**config.mk**
```make
export PLATFORM = ihp-sg13g2
export DESIGN_NAME = uart_rx_ctrl
export DESIGN_NICKNAME = d
export VERILOG_FILES = /design/src/rtl/uart_rx_ctrl.sv
export SDC_FILE = /design/constraint.sdc
export NUM_CORES = 1
export LEC_CHECK = 0
export ABC_AREA = 1
export BUFFER_PORTS_ARGS = -buffer_cell sg13g2_buf_2
export CORE_AREA = 35 35 161 164
export CTS_BUF_LIST = sg13g2_buf_2 sg13g2_buf_4 sg13g2_buf_8
export DETAILED_ROUTE_END_ITERATION = 6
export DIE_AREA = 0 0 196 199
export PLACE_DENSITY = 0.73
export SETUP_SLACK_MARGIN = 0.05
export SKIP_LAST_GASP = 1
export SLEW_MARGIN = 15
export SYNTH_ARGS = -nofsm -noshare
export SYNTH_HDL_FRONTEND = slang
export SYNTH_SLANG_ARGS = --single-unit
```
**constraint.sdc**
```tcl
create_clock -name CLK -period 3.4 [get_ports CLK]
set_clock_uncertainty 0.15 [all_clocks]
set_input_delay 0.68 -clock CLK [delete_from_list [all_inputs] [get_ports CLK]]
set_output_delay 0.68 -clock CLK [all_outputs]
set_load 0.02 [all_outputs]
```
**src/rtl/uart_rx_ctrl.sv**
```systemverilog
// uart_rx_ctrl: configuration owner, frame-activity tracker and byte FIFO
// wrapped around a UART receiver.
//
//  state   | meaning
//  --------+---------------------------------------------------------------
//  IDLE    | line idle, config may be accepted, waiting for a start bit
//  BUSY    | frame in progress, counting cycles for glitch/timeout checks
//  RECOVER | frame timed out, waiting for the line to return high
module uart_rx_ctrl #(
   parameter int PRESCALE_WIDTH = 6,
   parameter int FIFO_DEPTH     = 4
) (
   input  logic                      CLK,
   input  logic                      RST,
   input  logic                      cfg_valid,
   output logic                      cfg_ready,
   input  logic [PRESCALE_WIDTH-1:0] cfg_prescale,
   input  logic                      cfg_par_en,
   input  logic                      cfg_par_typ,
   input  logic                      RX_IN,
   output logic [PRESCALE_WIDTH-1:0] Prescale,
   output logic                      PAR_EN,
   output logic                      PAR_TYP,
   input  logic [7:0]                P_DATA,
   input  logic                      data_valid,
   output logic [7:0]                rd_data,
   output logic                      rd_valid,
   input  logic                      rd_ready,
   output logic                      overflow,
   output logic [7:0]                frame_err_cnt,
   input  logic                      clr_status
);

   localparam int CW = PRESCALE_WIDTH + 4;
   localparam int AW = $clog2(FIFO_DEPTH);

   typedef enum logic [1:0] {IDLE, BUSY, RECOVER} state_t;

   state_t                    state_q, state_d;
   logic [CW-1:0]             cnt_q, cnt_d;
   logic [PRESCALE_WIDTH-1:0] prescale_q, prescale_d;
   logic                      par_en_q, par_en_d;
   logic                      par_typ_q, par_typ_d;
   logic [7:0]                mem_q [FIFO_DEPTH];
   logic [7:0]                mem_d [FIFO_DEPTH];
   logic [AW-1:0]             wr_ptr_q, wr_ptr_d;
   logic [AW-1:0]             rd_ptr_q, rd_ptr_d;
   logic [AW:0]               count_q, count_d;
   logic [7:0]                rd_data_q, rd_data_d;
   logic                      overflow_q, overflow_d;
   logic [7:0]                err_q, err_d;

   logic [CW-1:0]             frame_len;
   logic [CW-1:0]             half_bit;
   logic                      timeout_evt;
   logic                      push_ok, pop_ok, full;
   logic [AW:0]               remain;
   logic [AW-1:0]             head_ptr;

   // Frame length and glitch window derived from the live configuration.
   always_comb begin
      frame_len   = CW'(prescale_q) * (par_en_q ? CW'(12) : CW'(11));
      half_bit    = CW'(prescale_q >> 1);
      timeout_evt = (state_q == BUSY) && !data_valid
                    && !(RX_IN && (cnt_q < half_bit))
                    && (cnt_q == frame_len - CW'(1));
   end

   // Line-activity FSM; config is only taken when idle with the line high.
   always_comb begin
      state_d    = state_q;
      cnt_d      = '0;
      prescale_d = prescale_q;
      par_en_d   = par_en_q;
      par_typ_d  = par_typ_q;
      cfg_ready  = (state_q == IDLE) && RX_IN;
      case (state_q)
         IDLE: begin
            if (cfg_valid && cfg_ready) begin
               prescale_d = (cfg_prescale < PRESCALE_WIDTH'(4)) ?
                            PRESCALE_WIDTH'(4) : cfg_prescale;
               par_en_d   = cfg_par_en;
               par_typ_d  = cfg_par_typ;
            end
            if (!RX_IN) state_d = BUSY;
         end
         BUSY: begin
            cnt_d = cnt_q + CW'(1);
            if (data_valid)                      state_d = IDLE;
            else if (RX_IN && (cnt_q < half_bit)) state_d = IDLE;
            else if (timeout_evt)                 state_d = RECOVER;
         end
         RECOVER: begin
            if (RX_IN) state_d = IDLE;
         end
         default: state_d = IDLE;
      endcase
   end

   // FIFO bookkeeping; rd_data is registered so it can hold while empty.
   always_comb begin
      full     = (count_q == (AW+1)'(FIFO_DEPTH));
      pop_ok   = rd_ready && (count_q != '0);
      push_ok  = data_valid && (!full || pop_ok);
      mem_d    = mem_q;
      wr_ptr_d = wr_ptr_q;
      rd_ptr_d = rd_ptr_q;
      if (push_ok) begin
         mem_d[wr_ptr_q] = P_DATA;
         wr_ptr_d        = wr_ptr_q + AW'(1);
      end
      if (pop_ok) rd_ptr_d = rd_ptr_q + AW'(1);
      count_d   = count_q + (AW+1)'(push_ok) - (AW+1)'(pop_ok);
      remain    = count_q - (AW+1)'(pop_ok);
      head_ptr  = rd_ptr_q + AW'(pop_ok);
      rd_data_d = rd_data_q;
      if (count_d != '0) rd_data_d = (remain == '0) ? P_DATA : mem_q[head_ptr];
   end

   // Sticky status; a clear is applied before a same-cycle event.
   always_comb begin
      overflow_d = clr_status ? 1'b0 : overflow_q;
      if (data_valid && !push_ok) overflow_d = 1'b1;
      err_d = clr_status ? 8'd0 : err_q;
      if (timeout_evt && (err_d != 8'hFF)) err_d = err_d + 8'd1;
   end

   // State registers with synchronous reset.
   always_ff @(posedge CLK) begin
      if (RST) begin
         state_q    <= IDLE;
         cnt_q      <= '0;
         prescale_q <= PRESCALE_WIDTH'(8);
         par_en_q   <= 1'b0;
         par_typ_q  <= 1'b0;
         for (int i = 0; i < FIFO_DEPTH; i++) mem_q[i] <= 8'd0;
         wr_ptr_q   <= '0;
         rd_ptr_q   <= '0;
         count_q    <= '0;
         rd_data_q  <= 8'd0;
         overflow_q <= 1'b0;
         err_q      <= 8'd0;
      end else begin
         state_q    <= state_d;
         cnt_q      <= cnt_d;
         prescale_q <= prescale_d;
         par_en_q   <= par_en_d;
         par_typ_q  <= par_typ_d;
         mem_q      <= mem_d;
         wr_ptr_q   <= wr_ptr_d;
         rd_ptr_q   <= rd_ptr_d;
         count_q    <= count_d;
         rd_data_q  <= rd_data_d;
         overflow_q <= overflow_d;
         err_q      <= err_d;
      end
   end

   assign Prescale      = prescale_q;
   assign PAR_EN        = par_en_q;
   assign PAR_TYP       = par_typ_q;
   assign rd_data       = rd_data_q;
   assign rd_valid      = (count_q != '0);
   assign overflow      = overflow_q;
   assign frame_err_cnt = err_q;

endmodule

```
# Yosys cells after proc, flatten, opt, wreduce, memory -nomap -nowiden
# Index checks and enable logic that the tools add are counted.
[classes]
add_sub_neg = 9
mul = 1
div = 0
n_lt_le_gt_ge = 5
eq_ne = 8
n_shift = 0
mux = 19
bitwise_logic = 3
n_reduce_logical = 24
[ops]
columns = ["op", "count"]
rows = [
  ["$mux 8", 6],
  ["$bwmux 32", 1],
  ["$bmux 8 s2", 1],
  ["$demux 8 s2", 1],
  ["$logic_and 1x1->1", 11],
  ["$add 10x1->10 const B", 1],
  ["$eq 10x10->1", 1],
  ["$lt 10x5->1", 1],
  ["$mul 6x4->10", 1],
  ["$mux 2", 5],
  ["$sub 10x1->10 const B", 1],
  ["$add 8x1->8 const B", 1],
  ["$ne 8x8->1 const B", 1],
  ["$ge 3x3->1 const B", 2],
  ["$lt 6x3->1 const B", 1],
  ["$mux 6", 1],
  ["$not 2->3", 2],
  ["$pmux 2 s3", 1],
  ["$reduce_bool 3->1", 2],
  ["$sub 3x1->3", 2],
  ["$add 2x1->2 const B", 2],
  ["$logic_not 1->1", 4],
  ["$ne 2x2->1 const B", 2],
  ["$ne 4x3->1 const B", 1],
  ["16 further kinds", 17],
]
[totals]
register_bits = 76
latchBits = 0
mem_bits_rw = 0
mem_bits_ro = 0
inputBits = 23
output_inout_bits = 27
wordCells = 84
memories = 0

# Longest topological paths before layout
# Gate-level depths: netlist (run 1).
[logic_depth]
ltp_word = 9
depth_mapped = 28

# Worst setup path before layout (run 1)
# No wires, ideal clock.
[synth_path]
path_type = "reg2reg"
startpoint = "register par_en_q (netlist: PAR_EN)"
endpoint = "register err_q[6] (netlist: frame_err_cnt[6])"
arrival_ns = 2.176
required_ns = 3.132
path_slack_ns = 0.956
path_stages_with_launch = 21
n_path_buf = 1
period_less_slack_ns = 2.444
cell_sequence = "dfrbpq_1 buf_16 inv_8 o21ai_1 nand3b_1 nand2_2 nand2_2 nand2_2 xnor2_1 xor2_1 nor2b_2 nand3_1 nand2_1 nand2_2 a21oi_2 nand4_1 nor3_2 nand3_1 nand2_1 nand2_2 nor2b_2"
[synth_via]
elab_chain_cells = 7
[synth_lines]
columns = ["item", "line_no", "source"]
rows = [
  ["start, declared", "42", "logic par_en_q, par_en_d;"],
  ["start signal, assigned", "147", "par_en_q <= par_en_d;"],
  ["$mux 3", "62", "frame_len = CW'(prescale_q) * (par_en_q ? CW'(12) : CW'(11));"],
  ["$mul 6x4->10", "62", ""],
  ["$sub 10x1->10", "66", "&& (cnt_q == frame_len - CW'(1));"],
  ["$eq 10x10->1", "66", ""],
  ["$logic_and 1x1->1", "66", ""],
  ["$logic_and 1x1->1", "125", "if (timeout_evt && (err_d != 8'hFF)) err_d = err_d + 8'd1;"],
  ["$mux 8", "125", ""],
  ["end signal, assigned", "155", "err_q <= err_d;"],
  ["end, declared", "51", "logic [7:0] err_q, err_d;"],
]
# No other way between the ends.
# A chain may end at the register's enable or synchronous reset.

# Worst setup path in the final report (run 1)
# Same ends and word-level chain as after synthesis.

==> flow_summary_export.csv, run 1 <==
group,metric,value,unit
run_status,status,"complete, but fails checks",
run_status,violations,"fanout limit",
drt,wl,16200,µm
placement,dp.cells,769,
floorplan,core-area,0.0157,mm²
layout,fin_nets,811,
layout,final_util,63.5,%
floorplan,tap_cells,0,
grt,busiest_layer,"Metal2",
worst_setup_path,r2r_cells,21,
floorplan,die_y,199,µm
grt,grt_pass1_wl,25800,µm
worst_setup_path,crit_fanout,7,
placement,dp_hpwl,13100,µm
floorplan,io-pin-count,50,
grt,use_metal4,0,%
worst_hold_path,hold_class,"reg -> reg",
floorplan,placementRows,33,
layout,fill_cells,844,
grt,metal2_usage,15.1,%
drt,dr.pass1.iters,4,
worst_setup_path,reg2reg_from,"PAR_EN$_SDFFE_PP0P_",
worst_setup_path,endpoint_kind,"register",
power,total_leakage_power,0.402,µW
worst_setup_path,r2r_slack,0.54,ns
layout,area_growth,15.9,%
worst_setup_path,worstPathArrival,2.93,ns
worst_setup_path,critPathCapture,"frame_err_cnt[6]$_SDFF_PP0_",
power,swShare,28.5,%
clock_tree,numCtsBuffers,17,
sta,maxSlewViolCount,0,
logic_synthesis,synthFlopType,"dfrbpq_1",
power,p_comb_share,28.2,%
clock_tree,hold_buffers,0,
clock_tree,numClockSinks,76,
worst_setup_path,cp-startpoint,"PAR_EN$_SDFFE_PP0P_",
placement,gp_congestion,0.502,
power,netSwitchingPower,791,µW
floorplan,start_util,54.8,%
clock_tree,cts_root_buffer,"buf_4",
worst_setup_path,worstPathRequired,3.46,ns
sta,tightest_slew,0.262,ns
sta,setup_tns,0,ns
sta,setup_viol,0,
logic_synthesis,syn-cell-area,0.00859,mm²
layout,final_cell_mix,"93 x inv_1, 87 x o21ai_1, 85 x a21oi_1",
power,vdd_drop_max,2.77,mV
power,internal-power,1990,µW
grt,grt_max_degree,17,
drt,dr_total_vias,4291,
clock_tree,cts_tree,"done",
worst_setup_path,start_kind,"register",
clock_tree,cts_resized,0,
worst_setup_path,crit_path_cell_trace,"buf_1, nor2_2, nand2_1, and2_1, nand2_2, o21ai_1, xnor2_1, nand2_1, nand3_1, nand2_1, xnor2_1, xor2_1, nor2b_1, nand2_1, nor2_2, nand4_1, nor3_2, nand3_1, nand2_1, nand2_2, nor2b_2",
clock_tree,cts_setup_buffers,0,
layout,drive_gt1_share,12.8,%
layout,layout_commonest_cell,"inv_1",
clock_tree,cts_buffer_depth,2,
logic_synthesis,yosysWarningCount,1,
grt,antenna_found_initial,0,
drt,drt_iter0_markers,218,
logic_synthesis,ys_seq_elements,76,
sta,fanout_violations,1,
logic_synthesis,syn-instance-count,637,
grt,grt-ovfl-total,0,
layout,num_antenna_cells,0,
grt,groute.usage.overall,5.56,%
worst_setup_path,cp.buffers_inverters,1,
power,power_density,279,mW/mm²
flow_run,cap_violations,0,
worst_setup_path,cpLargestDelayFamily,"simple AND/OR/NAND/NOR gates",
sta,min_period_over_period,84.2,%
clock_tree,h-tree-depth,4,
logic_synthesis,postSynthAreaPerCell,13.5,µm²
worst_setup_path,path_class,"reg -> reg",
logic_synthesis,synth_cell_types,34,
clock_tree,clk_pin_slew,0.03,ns
drt,avgRoutedWirePerCell,20.5,µm
grt,use_metal3,7.88,%
logic_synthesis,seq_area_frac_synth,43.3,%
floorplan,dieWidth,196,µm
sta,max_slew_margin,89.6,%
sta,grt_setup_unrepaired,"false",
sta,post-route-min-period,2.86,ns
layout,stdcell_count,790,
floorplan,die_area,0.0390,mm²
power,p_seq_share,50.3,%
sta,fmax,349,MHz
worst_setup_path,cp_slowest_cell,"dfrbpq_1",
sta,hold_viol_final,0,
grt,grt_pass1_vias,4273,
clock_tree,clk_latency,0.33,ns
placement,port-buffer-count,49,
worst_setup_path,r2r-end,"frame_err_cnt[6]$_SDFF_PP0_",
worst_setup_path,cp_common_cell,"nand2_1",
drt,drc,0,
power,p_clk_share,21.4,%
worst_setup_path,cp_slowest_stage_delay,0.27,ns
drt,vias_per_cell,5.43,
worst_setup_path,worst-path-stages,21,
power,power,2780,µW
drt,drt.antenna.violating_nets,0,
==> through the flow <==
step | hold slack [ns] | cell area (µm²) | setup WS [ns]
2_1_floorplan | 0.117 | 9140 | 0.956
3_3_place_gp | 0.126 | 9540 | 0.629
3_5_place_dp | 0.131 | 9540 | 0.570
4_1_cts | 0.141 | 9960 | 0.540
5_1_grt | 0.158 | 9960 | 0.232
6_report | 0.138 | 9960 | 0.537
==> metal layers <==
metal / part of all wire [%] / wire, µm
Metal3: 38 / 6220
Metal5: 0 / 0
Metal2: 60 / 9710
Metal4: 1.5 / 237
==> worst reg2reg max path, delay by kind of cell, from the launching register on <==
kind / cells / stage delay [ns]
and+or+nand+nor: 16 / 1.65
buffers and inverters: 1 / 0.22
AOI/OAI and AO/OA: 1 / 0.08
xor gates and xnor gates: 3 / 0.38
DFF: 1 / 0.27
==> cell families (layout without fill, tap and decap cells) <==
logic type | Yosys count | after routing | share of synthesized area (%)
compound gates | 180 | 180 | 19.3
xor+xnor | 25 | 25 | 4.22
buf+inv | 118 | 196 | 9.36
flops | 76 | 76 | 43.3
other cells | 1 | 76 | 0.0845
simple gates | 237 | 237 | 23.7
==> worst min path at each step <==
stage / startpoint / end / slack [ns] / cells past startpoint
6_report: mem_q[15]$_SDFFE_PP0P_ / mem_q[15]$_SDFFE_PP0P_ / 0.14 / 2
3_3_place_gp: PAR_TYP$_SDFFE_PP0P_ / PAR_TYP$_SDFFE_PP0P_ / 0.13 / 2
5_1_grt: mem_q[4]$_SDFFE_PP0P_ / mem_q[4]$_SDFFE_PP0P_ / 0.16 / 2
4_1_cts: mem_q[15]$_SDFFE_PP0P_ / mem_q[15]$_SDFFE_PP0P_ / 0.14 / 2
3_5_place_dp: mem_q[15]$_SDFFE_PP0P_ / mem_q[15]$_SDFFE_PP0P_ / 0.13 / 2
2_1_floorplan: mem_q[30]$_SDFFE_PP0P_ / mem_q[30]$_SDFFE_PP0P_ / 0.12 / 2
==> layout make-up <==
class | count | area, µm² | share of cell area [%]
inverter | 93 | 528 | 5.30
sequential | 76 | 3720 | 37.4
clock inverter | 4 | 21.8 | 0.219
clock buffer | 17 | 392 | 3.94
multi-input combinational | 442 | 4060 | 40.7
timing repair buffer | 82 | 684 | 6.87
tie | 76 | 552 | 5.54
==> sequential cells by signal (all words and copies together), names as in the netlist <==
signal	count
Prescale	6
wr_ptr_q	2
cnt_q	10
frame_err_cnt	8
count_q	3
PAR_EN	1
overflow	1
state_q	2
PAR_TYP	1
mem_q	32
rd_ptr_q	2
rd_data	8
==> power groups by stage <==
stage          clock (µW)  sequential, µW  combinational, µW
3_5_place_dp            0            1410                775
5_1_grt               639            1400                888
2_1_floorplan           0            1430                545
6_report              595            1400                785
4_1_cts               604            1400                785
3_3_place_gp            0            1410                757
==> Yosys cell counts (2+ instances only) <==
library cell	count	area, µm²
a21oi_1	85	771
a21oi_2	3	43.5
a22oi_1	4	43.4
and2_1	4	36.3
and3_1	4	50.8
buf_1	20	145
buf_8	3	70.8
dfrbpq_1	76	3720
inv_1	89	484
inv_2	2	14.5
nand2_1	84	610
nand2_2	16	174
nand2b_1	7	63.5
nand2b_2	2	29.0
nand3_1	41	372
nand3b_1	2	25.4
nand4_1	5	54.4
nor2_1	39	283
nor2_2	7	76.2
nor2b_1	5	45.4
nor2b_2	2	25.4
nor3_1	15	136
nor4_1	2	21.8
o21ai_1	87	789
xnor2_1	17	247
xor2_1	8	116
Note: power is estimated with default switching activity, not from simulation.
==> run 2: changes to the inputs <==
--- a/config.mk
+++ b/config.mk
@@ -5,13 +5,13 @@
 export SDC_FILE = /design/constraint.sdc
 export NUM_CORES = 1
 export LEC_CHECK = 0
-export ABC_AREA = 1
+export ABC_AREA = 0
 export BUFFER_PORTS_ARGS = -buffer_cell sg13g2_buf_2
-export CORE_AREA = 35 35 161 164
+export CORE_AREA = 35 35 174 177
 export CTS_BUF_LIST = sg13g2_buf_2 sg13g2_buf_4 sg13g2_buf_8
 export DETAILED_ROUTE_END_ITERATION = 6
-export DIE_AREA = 0 0 196 199
-export PLACE_DENSITY = 0.73
+export DIE_AREA = 0 0 209 212
+export PLACE_DENSITY = 0.71
 export SETUP_SLACK_MARGIN = 0.05
 export SKIP_LAST_GASP = 1
 export SLEW_MARGIN = 15
==> constraint.sdc (replaced) <==
create_clock -name CLK -period 2.8 [get_ports CLK]
set_clock_uncertainty 0.15 [all_clocks]
set_input_delay 0.56 -clock CLK [delete_from_list [all_inputs] [get_ports CLK]]
set_output_delay 0.56 -clock CLK [all_outputs]
set_load 0.02 [all_outputs]
==> flow_summary_export.csv, run 2 <==
group,metric,value,unit
sta,max_slew_margin,75.2,%
sta,setup_viol,0,
power,swShare,20.6,%
clock_tree,cts_tree,"done",
power,internal-power,2140,µW
power,p_clk_share,27.2,%
logic_synthesis,syn-cell-area,0.0104,mm²
placement,port-buffer-count,49,
logic_synthesis,postSynthAreaPerCell,14.3,µm²
logic_synthesis,yosys-top-cells-area,"dfrbpq_1 36%, nand2_1 6.7%, nor2_1 5.7%",
clock_tree,clk_pin_slew,0.03,ns
clock_tree,h-tree-depth,4,
sta,fmax,387,MHz
drt,drt_iter0_markers,445,
floorplan,die_area,0.0443,mm²
worst_setup_path,endpoint_kind,"register",
layout,fill_cells,1048,
placement,dp.cells,851,
clock_tree,cts_buffer_depth,2,
sta,hold_viol_final,0,
clock_tree,numClockSinks,76,
logic_synthesis,post-synth-top-area-cell,"dfrbpq_1",
worst_setup_path,path_class,"reg -> reg",
layout,stdcell_count,877,
drt,drt.antenna.violating_nets,0,
logic_synthesis,synth_cell_types,38,
logic_synthesis,synthFlopType,"dfrbpq_1",
sta,min_period_over_period,92.4,%
grt,grt-ovfl-total,0,
sta,tightest_slew,0.623,ns
drt,drc,0,
clock_tree,hold_buffers,0,
layout,drive_gt1_share,9.35,%
layout,largest_reg_flops,32,
sta,maxSlewViolCount,0,
worst_hold_path,hold_class,"reg -> reg",
logic_synthesis,yosys-top-cells-count,"95 x nand2_1, 81 x nor2_1, 76 x dfrbpq_1, 57 x a21oi_1, 43 x o21ai_1",
power,total_leakage_power,0.498,µW
sta,setup_tns,0,ns
grt,grt_pass1_vias,5364,
layout,final_cell_mix,"95 x nand2_1, 81 x nor2_1, 76 x dfrbpq_1, 76 x tiehi, 64 x buf_1",
logic_synthesis,synth_top_area_share,35.9,%
floorplan,placementRows,36,
grt,antenna_found_initial,0,
logic_synthesis,seq_area_frac_synth,35.9,%
worst_setup_path,start_kind,"register",
grt,groute.usage.overall,6.52,%
floorplan,die_y,212,µm
placement,dp_hpwl,17400,µm
power,p_seq_share,57.0,%
worst_setup_path,crit_fanout,8,
logic_synthesis,syn-instance-count,727,
layout,fin_area,0.0116,mm²
drt,avgRoutedWirePerCell,25.2,µm
floorplan,io-pin-count,50,
logic_synthesis,ys_seq_elements,76,
sta,post-route-min-period,2.59,ns
placement,gp_congestion,0.527,
grt,grt_max_degree,17,
clock_tree,numCtsBuffers,17,
floorplan,start_util,54.9,%
power,p_comb_share,15.8,%
layout,fin_nets,898,
grt,grt_pass1_wl,34400,µm
layout,layout_commonest_cell,"nand2_1",
drt,wl,22100,µm
layout,reg_top3,"mem_q x32, cnt_q x10",
floorplan,tap_cells,0,
power,netSwitchingPower,556,µW
worst_setup_path,worstPathArrival,2.54,ns
floorplan,core-area,0.0189,mm²
layout,area_growth,12.0,%
floorplan,dieWidth,209,µm
drt,vias_per_cell,6.31,
sta,grt_setup_unrepaired,"false",
worst_setup_path,worstPathRequired,2.76,ns
layout,top_register,"mem_q",
clock_tree,clk_latency,0.23,ns
flow_run,cap_violations,0,
power,power_density,232,mW/mm²
drt,dr_total_vias,5535,
run_status,status,"complete, but fails checks",
layout,num_antenna_cells,0,
placement,placed_area,0.0111,mm²
logic_synthesis,yosysWarningCount,1,
run_status,violations,"fanout limit",
power,vdd_drop_max,9.23,mV
logic_synthesis,synth_most_common_cell,"nand2_1",
drt,dr.pass1.iters,5,
clock_tree,cts_root_buffer,"buf_8",
sta,fanout_violations,1,
[run 2: changes by cell type after synthesis, moves of 26 or more]
cell | before | now
o21ai_1 | 87 | 43
mux2_1 | 0 | 28
nor2b_1 | 5 | 31
inv_1 | 89 | 16
nor2_1 | 39 | 81
a21oi_1 | 85 | 57
[run 2: power by group through the flow]
| stage | clock (µW) | sequential (µW) | combinational (µW) |
|---|---|---|---|
| after floorplan | 0 | 1550 | 317 |
| after global placement | 0 | 1550 | 406 |
| after detailed placement | 0 | 1550 | 416 |
| after CTS | 747 | 1540 | 419 |
| after global routing | 789 | 1540 | 466 |
| final | 733 | 1540 | 427 |
[run 2: layout make-up]
cell class              count  area, µm²  area share, %
clock buffers              17        401           3.46
clock inverters             4       21.8          0.188
inverters                  17       98.0          0.845
multi-input cells         569       5850           50.4
flip-flops and latches     76       3720           32.1
tie cells                  76        552           4.75
repair buffers            118        954           8.23
[run 2: critical path: stages (launching register included)]
cell      delay [ns]
dfrbpq_1        0.25
buf_1           0.13
buf_1           0.17
nor2b_1         0.14
a221oi_1        0.40
nor3_2          0.13
a21o_2          0.17
o21ai_1         0.11
nand4_1         0.26
nand3_1         0.21
or3_1           0.16
mux2_1          0.18
[run 2: kinds of logic after synthesis]
kind of cell	count (synthesis)	share of synthesized area, %
compound gates	154	15.3
xor+xnor	34	4.76
buf+inv	81	7.62
flops	76	35.9
mux	38	8.23
other cells	1	0.0701
simple gates	343	28.1
[run 2: repair_timing]
| item | in CTS | in global routing |
|---|---|---|
| endpoints found under the setup margin | 1 | 5 |
| setup buffers | 1 | 4 |
| pin swaps | 1 | 3 |
| resized for setup | 0 | 2 |
[run 2: metal layers]
layer   GRT usage [%]  routed length [µm]  vias to the layer above
Metal1              -                   -                     2787
Metal4          0.244                1140                        2
Metal2           17.7               12200                     2537
Metal3           9.14                8720                      209
Metal5              0                   6                        -
[run 2: metrics by stage]
stage	setup WS [ns]	hold WS, ns	utilization [%]	power (µW)
2_1_floorplan	0.599	0.127	-	1870
3_3_place_gp	0.191	0.137	58.9	1950
3_5_place_dp	0.0768	0.143	58.9	1960
4_1_cts	0.181	0.151	61.2	2700
5_1_grt	0.0699	0.166	61.5	2790
6_report	0.213	0.147	61.5	2700
[run 2: final timing paths]
check / cells after the start / slack [ns] / endpoint / start
max reg2reg: 11 / 0.21 / frame_err_cnt[0]$_SDFF_PP0_ / Prescale[2]$_SDFFE_PP0P_
min: 2 / 0.15 / mem_q[10]$_SDFFE_PP0P_ / mem_q[10]$_SDFFE_PP0P_
max: 11 / 0.21 / frame_err_cnt[0]$_SDFF_PP0_ / Prescale[2]$_SDFFE_PP0P_
min reg2reg: 2 / 0.15 / mem_q[10]$_SDFFE_PP0P_ / mem_q[10]$_SDFFE_PP0P_
==> run 3: changes to the inputs <==
--- a/config.mk
+++ b/config.mk
@@ -11,6 +11,7 @@
 export CTS_BUF_LIST = sg13g2_buf_2 sg13g2_buf_4 sg13g2_buf_8
 export DETAILED_ROUTE_END_ITERATION = 6
 export DIE_AREA = 0 0 209 212
+export GPL_TIMING_DRIVEN = 0
 export PLACE_DENSITY = 0.71
 export SETUP_SLACK_MARGIN = 0.05
 export SKIP_LAST_GASP = 1
==> flow_summary_export.csv, run 3 (synthesis gave the netlist of run 2 again) <==
group,metric,value,unit
grt,grt-ovfl-total,0,
drt,avgRoutedWirePerCell,27.4,µm
clock_tree,clk_latency,0.23,ns
worst_setup_path,r2r_cells,16,
layout,drive_gt1_share,16.0,%
drt,drc,0,
sta,maxSlewViolCount,0,
worst_setup_path,crit_fanout,8,
layout,final_util,66.6,%
placement,dp.cells,892,
worst_setup_path,cp_common_cell,"buf_8",
drt,dr_wl_metal4,2570,µm
placement,port-buffer-count,47,
clock_tree,cts_tree,"done",
worst_setup_path,start_kind,"register",
layout,fill_cells,969,
worst_setup_path,endpoint_kind,"register",
worst_setup_path,worstPathRequired,2.75,ns
run_status,status,"complete, but fails checks",
floorplan,start_util,54.9,%
worst_hold_path,min_to,"frame_err_cnt[7]$_SDFF_PP0_",
floorplan,tap_cells,0,
sta,fmax,381,MHz
sta,min_period_over_period,93.8,%
sta,grt_setup_unrepaired,"false",
drt,dr_total_vias,5985,
worst_hold_path,hold_class,"reg -> reg",
power,vdd_drop_max,12.2,mV
sta,timing.hold.ws,0.151,ns
drt,drt.antenna.violating_nets,0,
layout,layout_commonest_cell,"nand2_1",
floorplan,core-area,0.0189,mm²
drt,dr.pass1.iters,5,
grt,grt_pass1_vias,5598,
layout,final_cell_mix,"95 x nand2_1, 81 x nor2_1, 76 x tiehi",
floorplan,io-pin-count,50,
floorplan,dieWidth,209,µm
layout,multiInputGateArea,0.00591,mm²
grt,antenna_found_initial,0,
floorplan,placementRows,36,
clock_tree,h-tree-depth,4,
clock_tree,clk_pin_slew,0.03,ns
placement,gp_congestion,0.516,
layout,stdcell_count,929,
floorplan,die_area,0.0443,mm²
drt,vias_per_cell,6.44,
drt,wl_metal2,13600,µm
floorplan,die_y,212,µm
sta,setup_viol,0,
sta,fanout_violations,1,
sta,hold_viol_final,0,
grt,grt_pass1_wl,38500,µm
clock_tree,cts_buffer_depth,2,
worst_setup_path,r2r_slack,0.17,ns
drt,wl,25500,µm
clock_tree,cts_root_buffer,"buf_8",
layout,fin_nets,950,
clock_tree,numCtsBuffers,17,
grt,grt_max_degree,17,
worst_setup_path,worstPathArrival,2.58,ns
power,power_density,222,mW/mm²
grt,groute.usage.overall,7.39,%
power,total_leakage_power,0.467,µW
layout,num_antenna_cells,0,
worst_setup_path,cp_slowest_stage_delay,0.23,ns
worst_setup_path,reg2reg_from,"Prescale[3]$_SDFFE_PP1P_",
worst_setup_path,r2r-end,"frame_err_cnt[3]$_SDFF_PP0_",
worst_setup_path,crit_path_cell_trace,"buf_8, xor2_1, buf_4, buf_8, mux2_1, a221oi_1, buf_2, buf_1, nor2_1, a221oi_1, a21o_1, nand4_1, buf_4, buf_8, nor4_2, mux2_1",
layout,seq_area,0.00373,mm²
clock_tree,numClockSinks,76,
drt,wl_metal3,9310,µm
layout,largest_reg_flops,32,
placement,dp_hpwl,19800,µm
flow_run,cap_violations,0,
worst_hold_path,holdPathStages,2,
layout,reg_top3,"mem_q x32, cnt_q x10",
sta,post-route-min-period,2.63,ns
sta,max_slew_margin,74.7,%
layout,area_growth,21.3,%
drt,drt_iter0_markers,614,
layout,fin_area,0.0126,mm²
sta,tightest_slew,0.634,ns
worst_hold_path,hold_start,"frame_err_cnt[7]$_SDFF_PP0_",
layout,top_register,"mem_q",
worst_setup_path,cp_slowest_cell,"a221oi_1",
worst_setup_path,path_class,"reg -> reg",
power,power,2780,µW
placement,placed_area,0.0116,mm²
run_status,violations,"fanout limit",
-- run 3: where the power goes --
part           internal, µW  total [µW]  switching (µW)
clock network           445         740             294
logic                   230         511             280
registers              1520        1530            16.8
total                  2190        2780             591
-- run 3: metrics by stage --
step,TNS [ns],setup slack [ns]
after global routing,0,0.0286
after CTS,0,0.0551
after detailed placement,-2.05,-0.316
after floorplan,0,0.599
final,0,0.174
after global placement,0,0.268
-- run 3: final cells by class --
class | instances | area share, %
inverters | 17 | 0.823
flip-flops and latches | 76 | 29.7
plain buffers | 64 | 6.04
multi-input cells | 569 | 47.1
clock inverters | 4 | 0.173
tie cells | 76 | 4.39
repair buffers | 106 | 8.64
clock buffers | 17 | 3.19
-- run 3: timing repair --
item / CTS / global route
setup buffers: 5 / 11
gates resized for setup: 25 / 48
pin swaps: 7 / 17
cloned: 0 / 0
endpoints found under the setup margin: 10 / 9
hold buffers: 0 / 0
-- run 3: per-layer routing --
layer	vias to the layer above	global-route usage [%]	share of wire [%]
Metal2	2675	20.0	53
Metal4	10	1.12	10
Metal3	410	9.75	37
Metal1	2890	-	-
Metal5	-	0	0.086
-- run 3: worst max path at each step --
stage	from	end	slack (ns)
after floorplan	Prescale[2]$_SDFFE_PP0P_	frame_err_cnt[1]$_SDFF_PP0_	0.60
after global placement	Prescale[2]$_SDFFE_PP0P_	frame_err_cnt[1]$_SDFF_PP0_	0.27
after detailed placement	Prescale[1]$_SDFFE_PP0P_	frame_err_cnt[3]$_SDFF_PP0_	-0.32
after CTS	Prescale[4]$_SDFFE_PP0P_	frame_err_cnt[3]$_SDFF_PP0_	0.06
after global routing	Prescale[5]$_SDFFE_PP0P_	frame_err_cnt[3]$_SDFF_PP0_	0.03
final	Prescale[3]$_SDFFE_PP1P_	frame_err_cnt[3]$_SDFF_PP0_	0.17
-- run 3: worst max-delay path, delay by kind of cell (launching register included) --
kind	cells	cell delay [ns]
compound gates	3	0.57
flops	1	0.19
buf+inv	7	0.73
simple gates	3	0.36
xor+xnor	1	0.10
mux	2	0.38
